## src/rtl/fix12_to_float32_if.sv

```systemverilog
// fix12_to_float32_if
//   One AXI4-Stream channel (tvalid/tready/tdata, plus tuser when
//   FIX12_TO_FLOAT32_TUSER_EN is defined). Instantiate one interface per direction.
//   master : drives tvalid/tdata/tuser, samples tready
//   slave  : samples tvalid/tdata/tuser, drives tready
interface fix12_to_float32_if;
  logic        tvalid;
  logic        tready;
  logic [31:0] tdata;
`ifdef FIX12_TO_FLOAT32_TUSER_EN
  logic [7:0]  tuser;

  modport master (output tvalid, output tdata, output tuser, input tready);
  modport slave  (input tvalid, input tdata, input tuser, output tready);
`else
  modport master (output tvalid, output tdata, input tready);
  modport slave  (input tvalid, input tdata, output tready);
`endif
endinterface

```

## src/rtl/fix12_to_float32.sv

```systemverilog
// fix12_to_float32
//   Converts a signed 32-bit fixed-point sample (FRAC_BITS fractional bits)
//   into an IEEE-754 single. The stages are abs, lzc, normalise, round and pack.
//   The design accepts one sample per clock. A result appears 4 edges after
//   its input is accepted. The whole pipeline freezes while the output is
//   stalled.
// Ports
//   aclk          : clock, rising edge
//   aresetn       : asynchronous assert, active-low reset
//   s_axis_a      : slave stream, fixed-point input (value = tdata / 2^FRAC_BITS)
//   m_axis_result : master stream, {sign, exp[7:0], frac[22:0]}
// Options
//   FIX12_TO_FLOAT32_TUSER_EN : adds 8-bit tuser that follows its sample.
module fix12_to_float32 #(
  parameter int unsigned FRAC_BITS = 12
) (
  input  logic                 aclk,
  input  logic                 aresetn,
  fix12_to_float32_if.slave    s_axis_a,
  fix12_to_float32_if.master   m_axis_result
);

  logic        released;
  logic        stall;
  logic        take;

  // S1: sign / magnitude
  logic        v1, sign1;
  logic [31:0] mag1;
  // S2: leading-zero count
  logic        v2, sign2, zero2;
  logic [31:0] mag2;
  logic [5:0]  lzc2;
  // S3: normalised value and biased exponent
  logic        v3, sign3, zero3;
  logic [30:0] norm3;
  logic [7:0]  exp3;
  // S4: rounded mantissa with carry bit
  logic        v4, sign4, zero4;
  logic [23:0] mant4;
  logic [7:0]  exp4;

  logic [31:0] mag_c;
  logic [5:0]  lzc_c;
  logic [9:0]  exp_c;
  logic        inc_c;
  logic [7:0]  pexp_c;

`ifdef FIX12_TO_FLOAT32_TUSER_EN
  logic [7:0]  user1, user2, user3, user4;
`endif

  assign stall           = m_axis_result.tvalid & ~m_axis_result.tready;
  assign s_axis_a.tready = released & ~stall;
  assign take            = s_axis_a.tvalid & s_axis_a.tready;

  always_comb begin
    // Two's-complement negate: 0x80000000 maps to 2^31, which still fits unsigned.
    mag_c = s_axis_a.tdata[31] ? (~s_axis_a.tdata + 32'd1) : s_axis_a.tdata;

    // The scan runs upward, so the highest set bit wins. Zero keeps 32.
    lzc_c = 6'd32;
    for (int unsigned i = 0; i < 32; i++) begin
      if (mag1[i]) lzc_c = 6'(31 - i);
    end

    exp_c = 10'd158 - 10'(lzc2) - 10'(FRAC_BITS);

    // Round to nearest, ties to even. Guard is bit 7, sticky is bits 6:0,
    // and the lsb is bit 8.
    inc_c = norm3[7] & ((|norm3[6:0]) | norm3[8]);

    // A carry out of the mantissa leaves the fraction bits all zero, so
    // only the exponent needs bumping.
    pexp_c = exp4 + {7'd0, mant4[23]};
  end

  always_ff @(posedge aclk or negedge aresetn) begin
    if (!aresetn) begin
      released             <= 1'b0;
      v1 <= 1'b0; sign1 <= 1'b0; mag1 <= '0;
      v2 <= 1'b0; sign2 <= 1'b0; zero2 <= 1'b0; mag2 <= '0; lzc2 <= '0;
      v3 <= 1'b0; sign3 <= 1'b0; zero3 <= 1'b0; norm3 <= '0; exp3 <= '0;
      v4 <= 1'b0; sign4 <= 1'b0; zero4 <= 1'b0; mant4 <= '0; exp4 <= '0;
      m_axis_result.tvalid <= 1'b0;
      m_axis_result.tdata  <= '0;
`ifdef FIX12_TO_FLOAT32_TUSER_EN
      user1 <= '0; user2 <= '0; user3 <= '0; user4 <= '0;
      m_axis_result.tuser <= '0;
`endif
    end else begin
      released <= 1'b1;
      if (!stall) begin
        v1    <= take;
        sign1 <= s_axis_a.tdata[31];
        mag1  <= mag_c;

        v2    <= v1;
        sign2 <= sign1;
        zero2 <= (mag1 == '0);
        mag2  <= mag1;
        lzc2  <= lzc_c;

        v3    <= v2;
        sign3 <= sign2;
        zero3 <= zero2;
        norm3 <= 31'(mag2 << lzc2);
        exp3  <= exp_c[7:0];

        v4    <= v3;
        sign4 <= sign3;
        zero4 <= zero3;
        mant4 <= {1'b0, norm3[30:8]} + {23'd0, inc_c};
        exp4  <= exp3;

        m_axis_result.tvalid <= v4;
        m_axis_result.tdata  <= zero4 ? '0 : {sign4, pexp_c, mant4[22:0]};
`ifdef FIX12_TO_FLOAT32_TUSER_EN
        user1 <= s_axis_a.tuser;
        user2 <= user1;
        user3 <= user2;
        user4 <= user3;
        m_axis_result.tuser <= user4;
`endif
      end
    end
  end

endmodule

```

## src/flat_wrapper.sv

```systemverilog
// flat-port wrapper written by rule: the top's interface ports become plain ports
module fix12_to_float32_flat 
#(
  parameter int unsigned FRAC_BITS = 12
)
  (aclk, aresetn, s_axis_a_tvalid, s_axis_a_tdata, s_axis_a_tready, m_axis_result_tvalid, m_axis_result_tdata, m_axis_result_tready);
  fix12_to_float32_if s_axis_a_i ();
  fix12_to_float32_if m_axis_result_i ();
  input  logic aclk;
  input  logic aresetn;
  input wire logic [$bits(s_axis_a_i.tvalid)-1:0] s_axis_a_tvalid;
  input wire logic [$bits(s_axis_a_i.tdata)-1:0] s_axis_a_tdata;
  output wire logic [$bits(s_axis_a_i.tready)-1:0] s_axis_a_tready;
  output wire logic [$bits(m_axis_result_i.tvalid)-1:0] m_axis_result_tvalid;
  output wire logic [$bits(m_axis_result_i.tdata)-1:0] m_axis_result_tdata;
  input wire logic [$bits(m_axis_result_i.tready)-1:0] m_axis_result_tready;
  assign s_axis_a_i.tvalid = s_axis_a_tvalid;
  assign s_axis_a_i.tdata = s_axis_a_tdata;
  assign s_axis_a_tready = s_axis_a_i.tready;
  assign m_axis_result_tvalid = m_axis_result_i.tvalid;
  assign m_axis_result_tdata = m_axis_result_i.tdata;
  assign m_axis_result_i.tready = m_axis_result_tready;
  fix12_to_float32 #(.FRAC_BITS(FRAC_BITS)) u_core (.aclk(aclk), .aresetn(aresetn), .s_axis_a(s_axis_a_i), .m_axis_result(m_axis_result_i));
endmodule
```

## config.mk

```make
export PLATFORM = asap7
export DESIGN_NAME = fix12_to_float32_flat
export DESIGN_NICKNAME = d
export VERILOG_FILES = /design/src/rtl/fix12_to_float32_if.sv /design/src/rtl/fix12_to_float32.sv /design/src/flat_wrapper.sv
export SDC_FILE = /design/constraint.sdc
export NUM_CORES = 1
export LEC_CHECK = 0
export ABC_AREA = 1
export BUFFER_PORTS_ARGS = -buffer_cell BUFx2_ASAP7_75t_R
export CAP_MARGIN = 20
export CORE_MARGIN = 1
export CORE_UTILIZATION = 54
export CORNER = TC
export CTS_BUF_LIST = BUFx4_ASAP7_75t_R BUFx8_ASAP7_75t_R BUFx16f_ASAP7_75t_R
export DETAILED_ROUTE_END_ITERATION = 12
export GPL_ROUTABILITY_DRIVEN = 0
export PLACE_DENSITY = 0.8
export SYNTH_ARGS = -nofsm -noshare
export SYNTH_HDL_FRONTEND = slang
export SYNTH_SLANG_ARGS = --single-unit
```

## constraint.sdc

```tcl
# times in ps, capacitances in fF
create_clock -name aclk -period 630 [get_ports aclk]
set_clock_uncertainty 20 [all_clocks]
set_input_delay 0 -clock aclk [delete_from_list [all_inputs] [get_ports aclk]]
set_output_delay 0 -clock aclk [all_outputs]
set_load 2 [all_outputs]
```

Word-level counts from Yosys, hierarchy flattened
Index checks and enable logic that the tools add are counted.
- flip-flop bits (word level): 186
- latch bits: 0
- bits in writable memories: 0
- ROM bits: 0
- input bits: 36
- output and inout bits: 34
- memories: 0
- add/subtract/negate cells: 5
- $mul: 0
- div/mod/pow operators: 0
- magnitude comparators: 0
- equal/unequal tests: 0
- shifts and indexed selects: 1
- multiplexer cells: 34
- bitwise logic cells: 8
- reduce and logical (&&, ||, !) cells: 2
- operators by type and width (cell ; count):
    two-way mux 6 bit ; 32
    two-way mux 32 bit ; 2
    adder 32 x 1 -> 32 bit (second input constant) ; 1
    zero test 32 bit ; 1
    inverter 32 bit ; 1
    << shifter 32 x 6 -> 31 bit ; 1
    adder 23 x 1 -> 24 bit ; 1
    adder 8 x 1 -> 8 bit ; 1
    subtractor 8 x 4 -> 8 bit (second input constant) ; 1
    subtractor 8 x 6 -> 8 bit (first input constant) ; 1
    OR reduction 7 bit ; 1
    AND 1 bit ; 4
    inverter 1 bit ; 2
    OR 1 bit ; 1

Depth between registers and ports, before layout
Gate-level depths: netlist (run 1).
- depth after elaboration: 32
- depth in mapped cells: 19
- gate-level depth less buffers: 19

Least setup slack after synthesis (run 1)
OpenSTA, ideal clock, no wires.
- kind: register to register
- from: reg u_core.norm3[8]
- to: reg u_core.mant4[18]
- arrival time: 407.9 ps
- required time: 583.1 ps
- setup slack: 175.2 ps
- cell stages (with the launch flop): 20
- path buffers: 0
- period minus slack after synthesis: 454.8 ps
- path through: DFFASRHQNx1 -> OR3x2 -> NOR2x2 -> AND3x4 -> NAND2x2 -> NOR2x2 -> NAND2x2 -> NOR2x2 -> NAND2x2 -> NOR2x2 -> AND3x4 -> NAND2x2 -> NOR2x2 -> AND2x4 -> NAND2x2 -> INVx2 -> NAND2x1 -> NAND2x1 -> AO21x2 -> OAI21x1
- cells in the longest elaborated chain, start to end: 3
- RTL lines (element ; line ; RTL):
    start, declared ; fix12_to_float32.sv:36 ; logic [30:0] norm3;
    start signal, assigned ; fix12_to_float32.sv:107 ; norm3 <= 31'(mag2 << lzc2);
    OR 1 bit ; fix12_to_float32.sv:71 ; inc_c = norm3[7] & ((|norm3[6:0]) | norm3[8]);
    AND 1 bit ; fix12_to_float32.sv:71 ;
    adder 23 x 1 -> 24 bit * ; fix12_to_float32.sv:113 ; mant4 <= {1'b0, norm3[30:8]} + {23'd0, inc_c};
    end signal, assigned ; fix12_to_float32.sv:113 ;
    end, declared ; fix12_to_float32.sv:40 ; logic [23:0] mant4;
Every way passes the cells marked *; elsewhere a longest branch is shown, timed or not.
A chain may end at the register's enable or synchronous reset.

Worst setup path after layout (run 1)
Ends and elaborated chain as after synthesis.

==> impl_table.tex, run 1 <==
\begin{tabular}{lr}
\hline
Metric & Value \\
\hline
\multicolumn{2}{l}{\textbf{Die}} \\
\quad Die area & about 360 µm² \\
\quad Initial core utilization & a little under three fifths \\
\quad Placeable Area & about 280 µm² \\
\quad Ports placed on the boundary & 70 \\
\quad Die boundary height & 19.0 µm \\
\quad Num rows & 62 \\
\quad Floorplan die width & 19.0 µm \\
\multicolumn{2}{l}{\textbf{Critical path}} \\
\quad Reg2reg start & u\_core.norm3[8] \\
\quad Worst Path Arrival & 551 ps \\
\quad Setup crit start & u\_core.norm3[8] \\
\quad Worst path slowest cell & DFFASRHQNx1 \\
\quad Worst R2R End & u\_core.mant4[18] \\
\quad Top fanout value on the critical path & 5 \\
\quad Kind of critical path & flop to flop \\
\quad Category of the worst setup path capture point & flop \\
\quad Ordered cell list for the critical path & OR3x2 > NOR2x2 > AND3x4 > NAND2x2 > NOR2x2 > NAND2x2 > NOR2x2 > NAND2x2 > NOR2x2 > AND3x4 > NAND2x2 > NOR2x2 > AND2x4 > NAND2x2 > INVx2 > NAND2x1 > NAND2x1 > AO21x2 > OAI21x1 \\
\quad Startpoint Class & flop \\
\quad Required arrival time at the worst endpoint & $\sim$690 ps \\
\quad Worst R2R Path Depth & 19 \\
\quad Worst stage delay on the critical path & $\sim$63 ps \\
\quad Setup slack, reg-to-reg & about 140 ps \\
\multicolumn{2}{l}{\textbf{Finish}} \\
\quad Count of inserted antenna diode cells & 0 \\
\quad Fraction of final layout cells with drive strength greater than 1 & 31.8\% \\
\quad Final nets & 1,628 \\
\quad Fill cells & 1,226 \\
\quad Synth-to-layout area growth & 23.4\% \\
\multicolumn{2}{l}{\textbf{Placed design}} \\
\quad IO buf count & 69 \\
\quad Post-DP HPWL & 2030 µm \\
\multicolumn{2}{l}{\textbf{Routing}} \\
\quad Starting DRT DRC Count & around 360 \\
\quad Count of unresolved DRC violations after routing & 0 \\
\quad M4 wire len & 338 µm \\
\quad Total routed wire length on the M2 layer & 1120 µm \\
\quad Post-detailed-route count of antenna-violating nets & 0 \\
\quad Vias after detailed routing & 12.1k \\
\quad M3 wire length & 1870 µm \\
\quad Routed wire per std cell & 1.97 µm \\
\quad Detail-routed via count per cell & 6.99 \\
\quad Top Layer Used & M5 \\
\quad Detailed-router iteration count before antenna repair & 4 \\
\quad Overall routed net length & 3400 µm \\
\multicolumn{2}{l}{\textbf{Timing}} \\
\quad Setup repair after global routing missed its margin & no \\
\quad Timing-limited maximum frequency & 2.05 GHz \\
\quad Sum of negative setup slack & 0 ps \\
\quad Tightest Pin Transition & 393 ps \\
\quad Final Setup Violations & 0 \\
\quad Max Transition Viols Final & between 70 and 80 \\
\quad Period utilisation layout & 77.6\% \\
\quad Final hold vios & 0 \\
\quad Minimum hold slack & 0.206 ps \\
\quad Worst slew margin relative to its limit & -22.7\% \\
\quad Final critical delay including setup and external delays & 489 ps \\
\multicolumn{2}{l}{\textbf{Pwr}} \\
\quad Net switching power & 0.792 mW \\
\quad Sequential share of power & between 30 and 40\% \\
\quad Pwr/cell area & 10,300 nW/µm² \\
\quad Clock group share of total power & 18.6\% \\
\quad Cell-internal power & about 1.2 mW \\
\quad Fraction of power consumed by combinational cells & 49.5\% \\
\quad Total leakage power & 128 nW \\
\quad Highest ir drop seen on vdd & 4.76 mV \\
\quad Switching Share & 39.6\% \\
\multicolumn{2}{l}{\textbf{Clocking}} \\
\quad Root buf cell & BUFx4 \\
\quad Number of sinks driven by the clock tree & 184 \\
\quad Worst-Skew Late Latency & 112 ps \\
\quad TritonCTS Buffers & 17 \\
\quad Clock input transition at the sequential cells of the worst setup and hold paths & 17 ps \\
\quad TritonCTS clock tree & done \\
\quad CTS H-tree depth & 4 \\
\quad Buffer depth of the longest clock path & 2 \\
\multicolumn{2}{l}{\textbf{Yosys}} \\
\quad Most instantiated cells after synthesis & 185 x INVx1, 184 x DFFASRHQNx1, 168 x AO21x1, 114 x NOR2x1, 91 x AND2x2 \\
\quad Yosys top cell area share & 44.6\% \\
\quad Syn Inst Count & 1,163 \\
\quad Number of synthesized register bits & 184 \\
\quad Count of warnings emitted by yosys & 1 \\
\quad Synth top area cells & DFFASRHQNx1 45\%, AO21x1 9.4\%, NOR2x1 6.4\% \\
\quad Mapped Area & 156 µm² \\
\quad Ys async rst share & 100\% \\
\quad Post-Syn Area per Cell & 0.135 µm² \\
\quad Leading cell type by number of instances after synthesis & INVx1 \\
\quad Dominant synthesized flop cell & DFFASRHQNx1 \\
\quad Cell accounting for the most synthesized area & DFFASRHQNx1 \\
\quad Distinct cells, synth & 36 \\
\quad Sequential element share of the synthesized area & $\sim$45\% \\
\multicolumn{2}{l}{\textbf{Status}} \\
\quad Outcome & finished, violations left \\
\quad Violated checks & max-slew violations \\
\multicolumn{2}{l}{\textbf{Flow run}} \\
\quad Number of max-cap violations & 0 \\
\multicolumn{2}{l}{\textbf{Global routing}} \\
\quad Global router's overall resource usage & 11.6\% \\
\quad Vias in the first global route & about 11k \\
\quad Pin count of the biggest net entering global routing & 117 \\
\quad Overflow left after global routing & 0 \\
\quad Wire length of the first global-routing pass & about 5500 µm \\
\multicolumn{2}{l}{\textbf{Worst hold path}} \\
\quad Kind of path behind the tightest hold check & primary input to async pin \\
\hline
\end{tabular}
how the worst max path moves through the flow:
| stage | to | slack, ps | depth (start not counted) |
|---|---|---|---|
| final | u_core.mant4[18] | 141 | 19 |
| after global routing | u_core.mant4[18] | 122 | 19 |
| after CTS | u_core.mant4[18] | 145 | 19 |
| after detailed placement | u_core.mant4[18] | 155 | 19 |
| after global placement | u_core.mant4[18] | 162 | 19 |
| after floorplan | u_core.mant4[18] | 175 | 19 |
state kept, by name, indices dropped and copies added, names as in the netlist, 6 cells and up:
name / count
u_core.exp4: 8
u_core.exp3: 8
u_core.mag1: 32
u_core.mag2: 31
u_core.mant4: 24
u_core.m_axis_result.tdata: 32
u_core.norm3: 31
u_core.lzc2: 6
kinds of logic (layout without fill, tap and decap cells):
logic type                after synthesis  count (layout)  share of synthesized area (%)
AOI/OAI and AO/OA                     353             353                           23.5
and+or+nand+nor                       337             337                           20.0
buffers and inverters                 253             511                           8.33
DFF                                   184             184                           44.6
xor gates and xnor gates               35              35                           3.61
other                                   1             185                         0.0280
worst max-delay path: cells and delay by family (launching register included):
family | cells | cell delay [ps]
buffers and inverters | 1 | 13
and+or+nand+nor | 16 | 320
DFF | 1 | 63
AOI/OAI and AO/OA | 2 | 39
metrics by stage:
stage	instance area [µm²]	cells	power, mW	setup WS, ps	util [%]
3_3_place_gp	169	1483	1.57	162	59.7
6_report	193	1729	2.00	141	68.0
4_1_cts	193	1729	1.99	145	68.0
2_1_floorplan	165	1347	1.45	175	-
5_1_grt	193	1729	2.06	122	68.0
3_5_place_dp	169	1483	1.58	155	59.7
cells in the final DEF, fill, tap and decap left out, types with 11 or more instances in the layout:
cell / n
BUFx16f: 16
TIEHIx1: 185
INVx1: 184
OR3x1: 17
DFFASRHQNx1: 184
AO32x1: 61
XOR2x2: 26
NAND2x1: 66
AND3x1: 11
NOR2x1: 114
AO221x1: 16
OA21x2: 25
OAI21x1: 36
AND2x2: 91
AOI21x1: 25
AO21x1: 168
BUFx2: 280
layer usage:
metal | up-vias | GRT usage [%]
M2 | 6614 | 25.2
M6 | 0 | 0
M1 | 4504 | -
M7 | - | 0
M3 | 877 | 26.2
M5 | 0 | 2.14
M4 | 89 | 2.47
area by class of cell:
class	count	area (µm²)	area share (%)
tie	185	8.09	4.19
inverter	186	8.18	4.23
clock inverter	14	2.67	1.38
sequential	184	69.8	36.1
tap	124	3.62	1.87
timing repair buffer	293	21.9	11.3
multi-input combinational	725	73.6	38.1
clock buffer	18	5.34	2.76
power groups by stage:
stage	Clock [mW]	Combinational (mW)	Sequential, mW
2_1_floorplan	0	0.819	0.628
3_3_place_gp	0	0.923	0.644
3_5_place_dp	0	0.932	0.646
4_1_cts	0.371	0.978	0.638
5_1_grt	0.383	1.04	0.647
6_report	0.371	0.988	0.639
repair_timing:
action / CTS / global route
endpoints found under the hold margin: 308 / 0
setup buffers: 0 / 0
hold buffers: 214 / 0
No activity file was read; power rests on OpenSTA's default activity.
==> inputs of run 2 (changes only) <==
==> constraint.sdc (replaced) <==
# times in ps, capacitances in fF
create_clock -name aclk -period 480 [get_ports aclk]
set_clock_uncertainty 20 [all_clocks]
set_input_delay 0 -clock aclk [delete_from_list [all_inputs] [get_ports aclk]]
set_output_delay 0 -clock aclk [all_outputs]
set_load 2 [all_outputs]
==> run 2 against run 1 <==
The run ends with negative hold slack unresolved. Worst hold slack worse by 2.8 ps. Combinational power is 33% higher. Final area is 1.2% higher. Critical path depth stayed put. Clock power is 29% higher. Sequential share of layout area is 0.43 points lower. Maximum frequency is 4.3% higher. Clock-buffer cell count is 1 higher. Wire length is 4.0% higher. Via count is 1.5% higher. Flip-flop and latch count stayed put. Register-to-register slack worse by 130 ps.
==> impl_table.tex, run 2 (synthesis results as in run 1) <==
\begin{tabular}{lr}
\hline
Metric & Value \\
\hline
\multicolumn{2}{l}{\textbf{Status}} \\
\quad Outcome & finished, violations left \\
\quad Violated checks & negative hold slack \\
\multicolumn{2}{l}{\textbf{Global routing}} \\
\quad Global router's overall resource usage & 11.9\% \\
\quad Wire length of the first global-routing pass & 5570 µm \\
\quad Pin count of the biggest net entering global routing & 93 \\
\quad Overflow left after global routing & 0 \\
\quad Vias in the first global route & 11.1k \\
\multicolumn{2}{l}{\textbf{Clocking}} \\
\quad Root buf cell & BUFx4 \\
\quad CTS H-tree depth & 4 \\
\quad TritonCTS clock tree & done \\
\quad Number of sinks driven by the clock tree & between 150 and 200 \\
\quad TritonCTS Buffers & 17 \\
\quad Clock input transition at the sequential cells of the worst setup and hold paths & 17 ps \\
\quad Worst-Skew Late Latency & 110 ps \\
\quad Buffer depth of the longest clock path & 2 \\
\multicolumn{2}{l}{\textbf{Flow run}} \\
\quad Number of max-cap violations & 0 \\
\multicolumn{2}{l}{\textbf{Finish}} \\
\quad Count of inserted antenna diode cells & 0 \\
\quad Final nets & 1,653 \\
\quad Largest registers in the final layout & u\_core.m\_axis\_result.tdata (32), u\_core.mag1 (32) \\
\quad Area of combinational cells with multiple inputs & roughly 74 µm² \\
\quad Sequential standard cell area & 69.8 µm² \\
\quad Fraction of final layout cells with drive strength greater than 1 & 32.9\% \\
\quad Fill cells & 1,211 \\
\quad Synth-to-layout area growth & 24.9\% \\
\quad Post-layout util & 68.9\% \\
\quad Commonest non-fill, non-tap cell in the layout & BUFx2 \\
\quad Commonest cells after routing, fill and taps aside & 287 x BUFx2, 185 x TIEHIx1, 184 x INVx1, 184 x DFFASRHQNx1, 168 x AO21x1 \\
\multicolumn{2}{l}{\textbf{Timing}} \\
\quad Sum of negative setup slack & 0 ps \\
\quad Final critical delay including setup and external delays & 469 ps \\
\quad Final Setup Violations & 0 \\
\quad Period utilisation layout & 97.6\% \\
\quad Worst slew margin relative to its limit & 13.9\% \\
\quad Final hold vios & 9 \\
\quad Max Transition Viols Final & 0 \\
\quad Timing-limited maximum frequency & 2.13 GHz \\
\quad Tightest Pin Transition & 275 ps \\
\quad Minimum hold slack & -2.55 ps \\
\multicolumn{2}{l}{\textbf{Critical path}} \\
\quad Worst R2R Path Depth & 19 \\
\quad Setup slack, reg-to-reg & 11 ps \\
\quad Required arrival time at the worst endpoint & around 550 ps \\
\quad Worst setup path endpoint & u\_core.mant4[18] \\
\quad Worst R2R End & u\_core.mant4[18] \\
\quad Startpoint Class & flop \\
\quad Worst Path Arrival & 534 ps \\
\quad Setup crit start & u\_core.norm3[7] \\
\quad Kind of critical path & flop to flop \\
\quad Reg2reg start & u\_core.norm3[7] \\
\quad Category of the worst setup path capture point & flop \\
\quad Top fanout value on the critical path & 4 \\
\multicolumn{2}{l}{\textbf{Die}} \\
\quad Floorplan die width & between 15 and 20 µm \\
\quad Initial core utilization & 55.1\% \\
\quad Ports placed on the boundary & 70 \\
\quad Num rows & 62 \\
\quad Die area & 362 µm² \\
\quad Die boundary height & roughly 19 µm \\
\quad Placeable Area & 284 µm² \\
\multicolumn{2}{l}{\textbf{Routing}} \\
\quad Post-detailed-route count of antenna-violating nets & 0 \\
\quad Routed wire per std cell & slightly above 2 µm \\
\quad Starting DRT DRC Count & 338 \\
\quad Overall routed net length & roughly 3500 µm \\
\quad Count of unresolved DRC violations after routing & 0 \\
\quad Vias after detailed routing & 12.3k \\
\quad Detailed-router iteration count before antenna repair & 4 \\
\quad Detail-routed via count per cell & 7.00 \\
\multicolumn{2}{l}{\textbf{Placed design}} \\
\quad IO buf count & 69 \\
\quad Post-DP HPWL & between 2000 and 2500 µm \\
\multicolumn{2}{l}{\textbf{Pwr}} \\
\quad Total chip power & 2.63 mW \\
\quad Highest ir drop seen on vdd & between 5 and 6 mV \\
\quad Total leakage power & $\sim$130 nW \\
\quad Pwr/cell area & approximately 13,000 nW/µm² \\
\multicolumn{2}{l}{\textbf{Worst hold path}} \\
\quad Kind of path behind the tightest hold check & primary input to async pin \\
\hline
\end{tabular}
[run 2: cell types whose count changed in the layout (fill, tap and decap cells not counted)]
cell,delta
BUFx2,+7
BUFx3,+17
CKINVDCx6p67,+3
NAND2x1,-1
INVx6,-4
INVx4,+3
NAND2x2,+1
CKINVDCx8,-2
INVx5,+1
CKINVDCx10,-1
BUFx10,+1
INVx2,-1
BUFx8,+1
[run 2: routing by layer]
metal / track usage (%) / wire length, µm / vias up / part of all wire [%]
M2: 24.7 / 1080 / 6680 / 30
M4: 2.37 / 370 / 104 / 10
M1: - / - / 4555 / -
M7: 0.0777 / 2 / - / 0.057
M5: 2.89 / 100 / 2 / 2.8
M6: 0 / 0 / 2 / 0
M3: 27.5 / 1990 / 928 / 56
[run 2: how the worst min path moves through the flow]
stage               cells past startpoint       startpoint                             to
floorplan                               0          aresetn                 u_core.exp3[0]
global placement                        2  s_axis_a_tvalid                      u_core.v1
detailed placement                      2  s_axis_a_tvalid                      u_core.v1
CTS                                     8          aresetn                u_core.mag1[15]
global route                            8          aresetn  u_core.m_axis_result.tdata[2]
finish                                  8          aresetn  u_core.m_axis_result.tdata[2]
[run 2: through the flow]
step / std cells / setup WS [ps] / hold WS [ps] / instance area, µm²
finish: 1754 / 11.4 / -2.55 / 195
detailed placement: 1489 / 4.08 / 3.36 / 170
global placement: 1489 / 10.9 / 4.03 / 170
global route: 1754 / -5.54 / 1.11 / 195
CTS: 1743 / 0.772 / 0.472 / 194
floorplan: 1347 / 25.2 / -41.2 / 165
[run 2: what timing repair did]
item,in CTS,in global routing
endpoints found under the setup margin,1,6
cloned,0,0
pin swaps,0,3
hold endpoints to repair,239,0
setup buffers,1,11
hold buffers,221,0
[run 2: area by class of cell]
| type | count | share of cell area, % |
|---|---|---|
| clock buffers | 19 | 2.82 |
| clock inverters | 13 | 1.31 |
| inverters | 186 | 4.18 |
| multi-input cells | 725 | 37.7 |
| flip-flops and latches | 184 | 35.7 |
| well taps | 124 | 1.85 |
| tie cells | 185 | 4.14 |
| repair buffers | 318 | 12.3 |
[run 2: worst max-delay path, cell delays in order, from the launching register on]
cell and delay, ps:
DFFASRHQNx1 63, OR3x2 28, NOR2x2 15, AND3x4 30, NAND2x2 15, NOR2x2 16, NAND2x2 21, NOR2x2 16
NAND2x2 20, NOR2x2 15, AND3x4 30, NAND2x2 14, NOR2x2 16, AND2x4 25, NAND2x2 19, INVx2 16
NAND2x2 16, NAND2x1 10, AO21x2 28, OAI21x1 8
[run 2: where the power goes]
group / switching [mW] / internal [mW] / leakage, nW / total, mW
registers: 0.130 / 0.704 / 31.7 / 0.834
clock network: 0.212 / 0.268 / 10.7 / 0.480
logic: 0.695 / 0.619 / 89.4 / 1.31
total: 1.04 / 1.59 / 132 / 2.63
